`config.mk`:
```
export PLATFORM = ihp-sg13g2
export DESIGN_NAME = fetch_ctrl
export DESIGN_NICKNAME = d
export VERILOG_FILES = /design/src/rtl/cpu_types_pkg.sv /design/src/rtl/data_path_muxs_pkg.sv /design/src/rtl/fetch_perf_cnt.sv /design/src/rtl/fetch_ctrl.sv
export SDC_FILE = /design/constraint.sdc
export NUM_CORES = 1
export LEC_CHECK = 0
export BUFFER_PORTS_ARGS = -buffer_cell sg13g2_buf_2
export CAP_MARGIN = 15
export CORE_MARGIN = 17
export CORE_UTILIZATION = 40
export CTS_CLUSTER_SIZE = 5
export DETAILED_ROUTE_END_ITERATION = 7
export HOLD_SLACK_MARGIN = 0.05
export PLACE_DENSITY = 0.81
export SYNTH_ARGS = -nofsm -noshare
export SYNTH_HDL_FRONTEND = slang
export SYNTH_SLANG_ARGS = --single-unit
```
`constraint.sdc`:
```
create_clock -name CLK -period 4.4 [get_ports CLK]
set_clock_uncertainty 0.05 [all_clocks]
set_input_delay 1.1 -clock CLK [delete_from_list [all_inputs] [get_ports CLK]]
set_output_delay 1.1 -clock CLK [all_outputs]
set_load 0.05 [all_outputs]
```
`src/rtl/cpu_types_pkg.sv`:
```
// rtl/cpu_types_pkg.sv - shared cpu word type
package cpu_types_pkg;

    localparam int WORD_W = 32;

    typedef logic [WORD_W-1:0] word_t;

endpackage

```
`src/rtl/data_path_muxs_pkg.sv`:
```
// rtl/data_path_muxs_pkg.sv - fetch state encoding and pc helper functions
package data_path_muxs_pkg;

    import cpu_types_pkg::*;

    typedef enum logic [1:0] {
        FETCH      = 2'd0,
        REDIR_PEND = 2'd1,
        HALT       = 2'd2
    } fetch_state_t;

    function automatic word_t align_word(input word_t addr);
        return {addr[WORD_W-1:2], 2'b00};
    endfunction

    function automatic word_t seq_pc(input word_t addr);
        return addr + 32'd4;
    endfunction

endpackage

```
`src/rtl/fetch_perf_cnt.sv`:
```
// rtl/fetch_perf_cnt.sv - saturating event counter used by fetch_ctrl performance monitors
module fetch_perf_cnt #(
    parameter int PERF_W = 32
) (
    input  logic              CLK,
    input  logic              nRST,
    input  logic              inc,
    output logic [PERF_W-1:0] count
);

    logic [PERF_W-1:0] cnt_q;
    logic [PERF_W-1:0] cnt_d;

    always_comb begin
        cnt_d = cnt_q;
        if (inc && (cnt_q != {PERF_W{1'b1}})) begin
            cnt_d = cnt_q + PERF_W'(1);
        end
    end

    always_ff @(posedge CLK or negedge nRST) begin
        if (!nRST) begin
            cnt_q <= '0;
        end else begin
            cnt_q <= cnt_d;
        end
    end

    assign count = cnt_q;

endmodule

```
`src/rtl/fetch_ctrl.sv`:
```
// rtl/fetch_ctrl.sv - fetch-stage pc sequencing controller (redirect buffering, halt)
// FETCH_PERF_EN builds the fetch/stall performance counters; otherwise they read 0.
module fetch_ctrl
    import cpu_types_pkg::*;
    import data_path_muxs_pkg::*;
#(
    parameter word_t PC_INIT = 32'h00000000,
    parameter int    PERF_W  = 32
) (
    input  logic              CLK,
    input  logic              nRST,
    input  word_t             imemaddr,
    input  logic              ihit,
    input  logic              stall,
    input  logic              redirect,
    input  word_t             redirect_pc,
    input  logic              halt,
    output word_t             next_pc,
    output logic              enable_pc,
    output logic              imemREN,
    output logic              fetch_valid,
    output logic              flush_ifid,
    output logic              halted,
    output logic [PERF_W-1:0] perf_fetches,
    output logic [PERF_W-1:0] perf_stalls
);

    fetch_state_t state_q, state_d;
    word_t        pend_pc_q, pend_pc_d;
    logic         halted_q, halted_d;
    word_t        redir_tgt;

    assign redir_tgt = align_word(redirect_pc);

    always_comb begin
        state_d     = state_q;
        pend_pc_d   = pend_pc_q;
        halted_d    = halted_q;
        next_pc     = seq_pc(imemaddr);
        enable_pc   = 1'b0;
        imemREN     = 1'b1;
        fetch_valid = 1'b0;
        flush_ifid  = 1'b0;

        case (state_q)
            FETCH: begin
                if (halt) begin
                    flush_ifid = 1'b1;
                    state_d    = HALT;
                    halted_d   = 1'b1;
                end else if (redirect) begin
                    flush_ifid = 1'b1;
                    next_pc    = redir_tgt;
                    if (ihit) begin
                        enable_pc = 1'b1;
                    end else begin
                        // the in-flight read must land before the pc may move
                        pend_pc_d = redir_tgt;
                        state_d   = REDIR_PEND;
                    end
                end else if (!stall && ihit) begin
                    enable_pc   = 1'b1;
                    fetch_valid = 1'b1;
                end
            end

            REDIR_PEND: begin
                // whatever returns now is wrong-path, so the IF/ID latch takes a bubble
                flush_ifid = 1'b1;
                next_pc    = redirect ? redir_tgt : pend_pc_q;
                if (halt) begin
                    state_d  = HALT;
                    halted_d = 1'b1;
                end else begin
                    if (redirect) begin
                        pend_pc_d = redir_tgt;
                    end
                    if (ihit) begin
                        enable_pc = 1'b1;
                        state_d   = FETCH;
                    end
                end
            end

            HALT: begin
                imemREN = 1'b0;
            end

            default: begin
                state_d = FETCH;
            end
        endcase
    end

    always_ff @(posedge CLK or negedge nRST) begin
        if (!nRST) begin
            state_q   <= FETCH;
            pend_pc_q <= PC_INIT;
            halted_q  <= 1'b0;
        end else begin
            state_q   <= state_d;
            pend_pc_q <= pend_pc_d;
            halted_q  <= halted_d;
        end
    end

    assign halted = halted_q;

`ifdef FETCH_PERF_EN
    logic stall_inc;

    assign stall_inc = (state_q == FETCH) & ihit & stall & ~redirect & ~halt;

    fetch_perf_cnt #(.PERF_W(PERF_W)) u_fetch_cnt (
        .CLK   (CLK),
        .nRST  (nRST),
        .inc   (fetch_valid),
        .count (perf_fetches)
    );

    fetch_perf_cnt #(.PERF_W(PERF_W)) u_stall_cnt (
        .CLK   (CLK),
        .nRST  (nRST),
        .inc   (stall_inc),
        .count (perf_stalls)
    );
`else
    assign perf_fetches = '0;
    assign perf_stalls  = '0;
`endif

endmodule
```
Word-level counts from Yosys, hierarchy flattened
Cells that the tools add are included.
{ "classes": {"addsub": 1, "n_mul": 0, "div_mod_pow": 0, "magnitude_cmp": 0, "eq_ne": 9, "shift": 0, "mux": 28, "n_bitwise": 1, "n_reduce_logical": 8} }
{ "ops": {"columns": ["operator", "count"], "rows": [
  ["32-bit two-way mux", 7],
  ["32-bit one-hot mux with 2 select lines", 2],
  ["32-bit by 3-bit adder with 32-bit output (second input constant)", 1],
  ["1-bit two-way mux", 11],
  ["2-bit two-way mux", 5],
  ["3-bit inequality test (second input constant)", 3],
  ["2-bit inequality test (second input constant)", 4],
  ["2-bit one-hot mux with 3 select lines", 1],
  ["5-bit AND reduction", 1],
  ["1-bit one-hot mux with 2 select lines", 2],
  ["4-bit AND reduction", 1],
  ["2-bit by 1-bit equality test with 1-bit output (second input constant)", 1],
  ["2-bit equality test (second input constant)", 1],
  ["2-bit logical NOT", 1],
  ["2-bit AND reduction", 1],
  ["2-bit nonzero test", 1],
  ["2-bit OR reduction", 1],
  ["1-bit logical AND", 1],
  ["1-bit logical NOT", 1],
  ["1-bit NOT", 1]
]} }
{ "word_totals": {"regBits": 35, "latchBits": 0, "ram_bits": 0, "romBits": 0, "input_bits": 70, "wordCells": 50, "mem_count": 0} }

Longest topological paths before layout
Gate-level depths: netlist (run 1).
{ "depth": {"word_depth": 6, "mapped_depth": 7, "mapped_depth_nobuf": 5} }

Worst setup path before layout (run 1)
No wires, ideal clock.
{ "synth_path": {"path_type": "input to output", "startpoint": "input port imemaddr[5]", "endpoint": "output port next_pc[31]", "t_arrival_ns": 2.269, "t_required_ns": 3.250, "slack_ns": 0.981, "stages": 5, "path_buffers": 0, "path_cell_list": "nand4_1 nor3_2 nand4_1 xor2_1 o21ai_1"} }
{ "synth_between": {"elab_chain_cells": 4} }
{ "synth_rtl": {"columns": ["item", "line", "text"], "rows": [
  ["start: declaration", "fetch_ctrl.sv:12", "input word_t imemaddr,"],
  ["32-bit by 3-bit adder with 32-bit output (*)", "data_path_muxs_pkg.sv:17", "return addr + 32'd4;"],
  ["32-bit two-way mux", "fetch_ctrl.sv:51", "end else if (redirect) begin"],
  ["32-bit two-way mux", "fetch_ctrl.sv:47", "if (halt) begin"],
  ["32-bit one-hot mux with 2 select lines (*)", "fetch_ctrl.sv:45", "case (state_q)"],
  ["end: declaration", "fetch_ctrl.sv:18", "output word_t next_pc,"]
]} }
Mark *: on every way between the ends. The rest lies on a longest branch, timed or not.

Worst setup path in the final report (run 1)
{ "layout_path": {"startpoint": "input port imemaddr[4]", "endpoint": "output port next_pc[31]"} }
The elaborated chain is that of the path after synthesis.

==> impl_metrics.tcl, run 1 <==
set metrics [dict create \
    status "finished, final reports clean" \
    root_buffer "buf_4" \
    firstDrtPassIters 4 \
    rsz0062_at_grt "false" \
    grt_start_max_net_pins 9 \
    syn_to_final_growth_pct 25.3 \
    cts_hold_buf 0 \
    clock-sinks 35 \
    drv_fanout 0 \
    ant_nets 0 \
    post-cts-setup-buffers 0 \
    min_period_over_period 0.815 \
    cts_resized 0 \
    wl_per_cell_um 29.2 \
    arrival_ns 2.44 \
    clkTransAtPathRegs_ns 0.04 \
    cp-start-kind "input port" \
    floorplan.initialDensity 0.422 \
    via_count 2437 \
    cts_tree "built" \
    drc 0 \
    min_path_type "flip-flop to flip-flop" \
    clock_path_buffers 2 \
    dpl.hpwl_um 10800 \
    layout_setup_ws_ns 0.815 \
    synth.distinct_cells 25 \
    grt_pass1_wl_um 18600 \
    grt_overflow_total 0 \
    slew_violations 0 \
    die_width_um 141 \
    cpMaxStageDelayCell "nor3_2" \
    grt_pass1_vias 2594 \
    p_leak_nw 346 \
    vias_per_cell 5.58 \
    grt_usage 0.0851 \
    yosysTopAreaCell "dfrbpq_1" \
    worstMarginPinSlew_ns 0.405 \
    drive_gt1_frac 0.270 \
    fin_tns_setup_ns 0 \
    worstPathCellList "buf_2 -> nand4_1 -> nor3_2 -> buf_1 -> nand4_1 -> xor2_1 -> o21ai_1 -> buf_2" \
    placed_cells 423 \
    mappedNetlistArea_um2 4590 \
    synthTopCellsByArea "dfrbpq_1, mux2_1, buf_1, a22oi_1, xor2_1" \
    clk_latency_ns 0.23 \
    postSynthCellCount 311 \
    layoutNonFillerInstCount 437 \
    crit_type "input port to primary output" \
    io_buffers 104 \
    irDropWorstVdd_mv 3.52 \
    taps 0 \
    cp.required_ns 3.25 \
    routabilityCongestion 0.584 \
    nNetsFinal 504 \
    cts_inserted_buffers 9 \
    drv_cap 0 \
    p_per_area_nw_per_um2 210 \
    pre_cts_ws_ns 0.804 \
    synth_warnings 1 \
    min_period_ns 3.59 \
    core-area_um2 10900 \
    n_antenna_cell 0 \
    slew_headroom 0.838 \
    wirelength_um 12800 \
    finalHoldViolCount 0 \
    die_h_um 141 \
    cp_slowest_stage_delay_ns 0.25 \
    ys_seq_area_frac 0.374 \
    cp-end-kind "primary output" \
    power_mw 1.21 \
    htreeDepth 3 \
    synth_top_cell_area_share 0.374 \
    avgSynthCellArea_um2 14.7 \
    antenna_found_initial 0 \
    ioPinCount 171 \
    crit_fanout 5 \
    rows 27 \
    fmax_mhz 279 \
    setup_viol 0 \
    drt_iter0_drc 163 \
    die-area_um2 19900 \
    ys_ff_latch 35 \
    holdWs_ns 0.233 \
]
-- worst paths after layout --
check / start / slack [ns] / depth (start not counted) / endpoint
max in group asynchronous: nRST / 2.67 / 3 / pend_pc_q[26]$_DFFE_PN0P_
setup reg to reg: state_q[0]$_DFFE_PN0P_ / 2.78 / 7 / pend_pc_q[11]$_DFFE_PN0P_
hold reg to reg: pend_pc_q[1]$_DFFE_PN0P_ / 0.23 / 1 / pend_pc_q[1]$_DFFE_PN0P_
setup / recovery: imemaddr[4] / 0.81 / 8 / next_pc[31]
min in group asynchronous: nRST / 1.07 / 1 / pend_pc_q[14]$_DFFE_PN0P_
hold / removal: pend_pc_q[1]$_DFFE_PN0P_ / 0.23 / 1 / pend_pc_q[1]$_DFFE_PN0P_
-- power breakdown --
group          internal [mW]  total, mW  switching [mW]
combinational          0.137      0.388           0.251
sequential             0.612      0.662          0.0499
clock                 0.0783      0.159          0.0808
-- cell usage in the layout, fill, tap and decap left out --
| cell | instances |
|---|---|
| or2_1 | 1 |
| nor4_2 | 1 |
| nor2_1 | 8 |
| buf_1 | 21 |
| dfrbpq_1 | 35 |
| nor3_2 | 2 |
| nor4_1 | 2 |
| a22oi_1 | 32 |
| tielo | 64 |
| and2_1 | 6 |
| nand4_1 | 14 |
| and4_1 | 1 |
| nand2b_1 | 1 |
| nand3_1 | 10 |
| nor2_2 | 1 |
| nand2_1 | 14 |
| nor2b_1 | 1 |
| nor3_1 | 1 |
| mux2_1 | 31 |
| inv_1 | 10 |
| xor2_1 | 23 |
| xnor2_1 | 6 |
| buf_4 | 9 |
| and3_1 | 2 |
| buf_2 | 105 |
| o21ai_1 | 31 |
| a21oi_1 | 5 |
-- sequential cells by signal, summed over array words and instances (netlist names) --
register and count:
pend_pc_q 32, state_q 2, halted 1
-- Yosys cell counts, drive strengths merged --
cell type / instances
dfrbpq: 35
tielo: 1
a22oi: 32
nand2: 14
and4: 1
nor3: 3
nor2: 9
nor4: 3
nand3: 10
and2: 6
buf: 77
inv: 5
and3: 2
or2: 1
nand4: 14
a21oi: 5
nor2b: 1
nand2b: 1
o21ai: 31
xor2: 23
mux2: 31
xnor2: 6
-- metrics by stage --
stage                     utilization  cell area (um2)
after floorplan                     -             5040
after global placement          0.514             5590
after detailed placement        0.514             5590
after CTS                       0.529             5750
after global routing            0.529             5750
final                           0.529             5750
-- metal layers --
| metal | track usage | up-vias | wire, um |
|---|---|---|---|
| Metal1 | - | 1258 | - |
| Metal3 | 0.135 | 56 | 5760 |
| Metal5 | 0 | - | 2 |
| Metal2 | 0.213 | 1121 | 6700 |
| Metal4 | 0.00140 | 2 | 307 |
-- layout make-up --
cell class / instances / area, um2
sequential: 35 / 1710
inverter: 5 / 27.2
clock buffer: 9 / 131
tie: 64 / 464
clock inverter: 5 / 27.2
fill: 646 / 5130
multi-input combinational: 193 / 2280
timing repair buffer: 126 / 1100
-- critical path, delay by kind of cell --
kind | cells | cell delay [ns]
compound gates | 1 | 0.10
simple gates | 3 | 0.68
buf+inv | 3 | 0.41
xor+xnor | 1 | 0.14
-- kinds of logic after synthesis --
| kind of cell | after synthesis | synth area share |
|---|---|---|
| mux | 31 | 0.123 |
| compound gates | 68 | 0.147 |
| flops | 35 | 0.374 |
| buf+inv | 82 | 0.128 |
| xor+xnor | 29 | 0.0918 |
| simple gates | 65 | 0.135 |
| other cells | 1 | 0.00158 |
(Power assumes the default switching activity.)
==> run 2: changes to the inputs <==
Settings changed: PLACE_DENSITY 0.81 to 0.84.
Clock period 4.4 ns to 3.1 ns, I/O delays scaled along.
==> run 2 against run 1 <==
Compared with the run above: sequential power grew 42%; die area unchanged; combinational power grew 41%; register-to-register slack worse by 1.3 ns; clock power increased by 36%; via count shrank 0.12%; design area grew 0.51%; total power rose by 41%; critical endpoint is now next_pc[28]; largest cell class unchanged; largest power group unchanged; highest routed layer is now Metal4.
==> impl_metrics.tcl, run 2 (synthesis gave the netlist of run 1 again) <==
set metrics [dict create \
    status "finished, final reports clean" \
    rows 27 \
    grt_usage 0.0838 \
    grt_overflow_total 0 \
    dpl-instance-area_um2 5620 \
    switchingPower_uw 528 \
    firstDrtPassIters 4 \
    ant_nets 0 \
    min_period_over_period 0.943 \
    n_antenna_cell 0 \
    pre_cts_ws_ns 0.196 \
    grt_start_max_net_pins 9 \
    min_period_ns 2.92 \
    dpl.hpwl_um 10900 \
    cts_tree "built" \
    die_width_um 141 \
    drive_gt1_frac 0.277 \
    layout_commonest_cell "buf_2" \
    comb_power_share 0.321 \
    syn_to_final_growth_pct 25.9 \
    p_clk_frac 0.127 \
    clkTransAtPathRegs_ns 0.04 \
    clock_path_buffers 2 \
    fin_tns_setup_ns 0 \
    cp.required_ns 2.27 \
    drv_fanout 0 \
    largest_reg_flops 32 \
    min_path_type "flip-flop to flip-flop" \
    routabilityCongestion 0.583 \
    stdcell_area_um2 5780 \
    arrival_ns 2.10 \
    drc 0 \
    fin_util 0.531 \
    layout_common_cells "buf_2, tielo, dfrbpq_1" \
    nNetsFinal 507 \
    io_buffers 104 \
    cts_hold_buf 0 \
    finalHoldViolCount 0 \
    holdWs_ns 0.229 \
    cp-end-kind "primary output" \
    clk_latency_ns 0.22 \
    setup_viol 0 \
    slew_violations 0 \
    fmax_mhz 342 \
    layoutNonFillerInstCount 440 \
    drv_cap 0 \
    layout_setup_ws_ns 0.175 \
    largest-register "pend_pc_q" \
    taps 0 \
    drt_iter0_drc 152 \
    wl_per_cell_um 28.7 \
    post-cts-setup-buffers 0 \
    p_per_area_nw_per_um2 295 \
    crit_fanout 8 \
    die_h_um 141 \
    power_mw 1.70 \
    slew_headroom 0.805 \
    irDropWorstVdd_mv 3.00 \
    rsz0062_at_grt "false" \
    p_leak_nw 345 \
    internal_power_mw 1.18 \
    die-area_um2 19900 \
    floorplan.initialDensity 0.422 \
    ioPinCount 171 \
    via_count 2434 \
    grt_pass1_vias 2518 \
    p_seq_frac 0.551 \
    cts_inserted_buffers 9 \
    worstMarginPinSlew_ns 0.490 \
    clock-sinks 35 \
    grt_pass1_wl_um 18300 \
    vias_per_cell 5.53 \
    cp-start-kind "input port" \
    antenna_found_initial 0 \
    core-area_um2 10900 \
    cts_resized 0 \
    switching_share 0.310 \
    crit_type "input port to primary output" \
    placed_cells 426 \
    wirelength_um 12600 \
    root_buffer "buf_4" \
    htreeDepth 3 \
]
## run 2: cell types whose count changed in the layout (fill, tap and decap cells not counted)
cell / delta
buf_1: -1
buf_2: +4
## run 2: area by class of cell
class / count / area (um2)
Clock buffer: 9 / 131
Clock inverter: 5 / 27.2
Fill cell: 640 / 5100
Inverter: 5 / 27.2
Multi-Input combinational cell: 193 / 2280
Sequential cell: 35 / 1710
Tie cell: 64 / 464
Timing Repair Buffer: 129 / 1130
## run 2: worst max-delay path, cell delays in order
cell	delay [ns]
buf_2	0.07
nand4_1	0.28
nor3_2	0.33
nand4_1	0.22
xor2_1	0.14
o21ai_1	0.11
buf_2	0.17
## run 2: path summary, 6_finish.rpt
check / cells after the start / to / start / slack [ns]
setup / recovery: 7 / next_pc[28] / imemaddr[17] / 0.18
hold / removal: 1 / pend_pc_q[1]$_DFFE_PN0P_ / pend_pc_q[1]$_DFFE_PN0P_ / 0.23
setup reg to reg: 6 / pend_pc_q[10]$_DFFE_PN0P_ / state_q[0]$_DFFE_PN0P_ / 1.48
hold reg to reg: 1 / pend_pc_q[1]$_DFFE_PN0P_ / pend_pc_q[1]$_DFFE_PN0P_ / 0.23
max in group asynchronous: 3 / pend_pc_q[20]$_DFFE_PN0P_ / nRST / 1.81
min in group asynchronous: 1 / pend_pc_q[27]$_DFFE_PN0P_ / nRST / 0.74
## run 2: per-layer routing
layer	global-route usage	vias up	wire length (um)
Metal1	-	1261	-
Metal5	0	-	0
Metal3	0.126	78	5460
Metal4	0	0	346
Metal2	0.220	1095	6820
## run 2: power by group through the flow
stage	Combinational (mW)	Sequential (mW)	Clock [mW]
3_3_place_gp	0.529	0.935	0
3_5_place_dp	0.545	0.945	0
4_1_cts	0.546	0.939	0.222
2_1_floorplan	0.408	0.924	0
5_1_grt	0.584	0.954	0.239
6_report	0.547	0.940	0.217
==> run 3: changes to the inputs <==
--- a/config.mk
+++ b/config.mk
@@ -7,3 +7,2 @@
 export LEC_CHECK = 0
-export BUFFER_PORTS_ARGS = -buffer_cell sg13g2_buf_2
 export CAP_MARGIN = 15
@@ -13,4 +12,5 @@
 export DETAILED_ROUTE_END_ITERATION = 7
+export DONT_BUFFER_PORTS = 1
 export HOLD_SLACK_MARGIN = 0.05
-export PLACE_DENSITY = 0.84
+export PLACE_DENSITY = 0.65
 export SYNTH_ARGS = -nofsm -noshare
==> constraint.sdc (replaced) <==
create_clock -name CLK -period 3.1 [get_ports CLK]
set_clock_uncertainty 0.05 [all_clocks]
set_input_delay 0.93 -clock CLK [delete_from_list [all_inputs] [get_ports CLK]]
set_output_delay 0.93 -clock CLK [all_outputs]
set_load 0.05 [all_outputs]
==> run 3 against run 2 <==
Compared with the run above: combinational power is 0.7% lower; worst setup slack worse by 0.081 ns; core utilization is 2.6 points lower; sequential share of layout area is 1.5 points higher; routed wire length is 4.5% lower; critical endpoint is now next_pc[25].
==> impl_metrics.tcl, run 3 (synthesis gave the netlist of run 1 again) <==
set metrics [dict create \
    slew_headroom 0.814 \
    nFillCells 639 \
    antenna_found_initial 0 \
    taps 0 \
    drv_cap 0 \
    die-area_um2 19900 \
    die_width_um 141 \
    wl_per_cell_um 32.6 \
    ant_nets 0 \
    rows 27 \
    grt_usage 0.0811 \
    htreeDepth 3 \
    firstDrtPassIters 4 \
    nNetsFinal 437 \
    cts_hold_buf 0 \
    power_mw 1.71 \
    clock_path_buffers 2 \
    grt_pass1_wl_um 17400 \
    min_period_ns 3.01 \
    core-area_um2 10900 \
    cts_inserted_buffers 9 \
    syn_to_final_growth_pct 19.8 \
    largest_reg_flops 32 \
    drv_fanout 0 \
    vias_per_cell 5.84 \
    root_buffer "buf_4" \
    layout_commonest_cell "tielo" \
    holdWs_ns 0.235 \
    cts_tree "built" \
    floorplan.initialDensity 0.422 \
    rsz0062_at_grt "false" \
    fmax_mhz 333 \
    stdcell_area_um2 5490 \
    grt_pass1_vias 2305 \
    p_leak_nw 367 \
    drt_iter0_drc 109 \
    clk_latency_ns 0.23 \
    clock-sinks 35 \
    layout_common_cells "tielo, dfrbpq_1, a22oi_1" \
    worstMarginPinSlew_ns 0.466 \
    via_count 2162 \
    cp.required_ns 2.12 \
    drive_gt1_frac 0.122 \
    io_buffers 0 \
    die_h_um 141 \
    wirelength_um 12100 \
    n_antenna_cell 0 \
    routabilityCongestion 0.593 \
    multi_input_area_um2 2280 \
    irDropWorstVdd_mv 3.49 \
    dpl-instance-area_um2 5310 \
    finalHoldViolCount 0 \
    min_period_over_period 0.969 \
    seq_area_um2 1710 \
    dpl.hpwl_um 10100 \
    largest-register "pend_pc_q" \
    drc 0 \
    arrival_ns 2.03 \
    p_per_area_nw_per_um2 311 \
    ioPinCount 171 \
    cp-start-kind "input port" \
    slew_violations 0 \
    fin_util 0.505 \
    fin_tns_setup_ns 0 \
    min_path_type "flip-flop to flip-flop" \
    clkTransAtPathRegs_ns 0.04 \
    crit_fanout 4 \
    crit_type "input port to primary output" \
    setup_viol 0 \
    grt_overflow_total 0 \
    status "finished, final reports clean" \
    grt_start_max_net_pins 36 \
    cp-end-kind "primary output" \
]
==> run 3: cell types whose count changed in the layout (fill, tap and decap cells not counted) <==
cell   change
buf_2    -104
buf_8     +24
buf_1      +7
buf_4      +3
==> run 3: worst paths after layout <==
kind                                          start                        end  slack (ns)  cells past startpoint
min in group asynchronous                      nRST  pend_pc_q[18]$_DFFE_PN0P_        0.74                      0
min reg2reg                pend_pc_q[0]$_DFFE_PN0P_   pend_pc_q[0]$_DFFE_PN0P_        0.24                      1
max reg2reg                  state_q[0]$_DFFE_PN0P_   pend_pc_q[8]$_DFFE_PN0P_        1.56                      6
max                                    imemaddr[14]                next_pc[25]        0.09                      7
max in group asynchronous                      nRST  pend_pc_q[27]$_DFFE_PN0P_        2.22                      0
min                        pend_pc_q[0]$_DFFE_PN0P_   pend_pc_q[0]$_DFFE_PN0P_        0.24                      1
==> run 3: cell type report <==
class,count,share of cell area
multi-input cells,193,0.415
clock inverters,5,0.00495
flip-flops and latches,35,0.312
repair buffers,59,0.155
tie cells,64,0.0845
inverters,5,0.00495
clock buffers,9,0.0238
==> run 3: through the flow <==
| stage | worst slack [ns] | instances |
|---|---|---|
| final | 0.0946 | 370 |
| after global routing | 0.0127 | 370 |
| after CTS | 0.0626 | 369 |
| after detailed placement | 0.0824 | 355 |
| after global placement | 0.0733 | 355 |
| after floorplan | 0.0213 | 374 |
==> run 3: worst max-delay path, cell delays in order <==
cell     delay, ns
nand4_1       0.12
buf_1         0.14
nor3_1        0.23
nand4_1       0.18
xor2_1        0.13
o21ai_1       0.16
buf_8         0.13
==> run 3: timing repair <==
| item | CTS | global route |
|---|---|---|
| setup buffers | 0 | 1 |
| setup endpoints to repair | 0 | 5 |
| gates resized for setup | 0 | 0 |
==> run 3: report_power, final <==
group	switching, mW	internal (mW)
clock	0.114	0.111
combinational	0.325	0.218
sequential	0.0687	0.869
total	0.508	1.20
==> run 3: per-layer routing <==
| layer | up-vias | routed length (um) | global-route usage |
|---|---|---|---|
| Metal3 | 39 | 5710 | 0.134 |
| Metal1 | 1125 | - | - |
| Metal5 | - | 0 | 0 |
| Metal2 | 998 | 6190 | 0.197 |
| Metal4 | 0 | 161 | 0 |
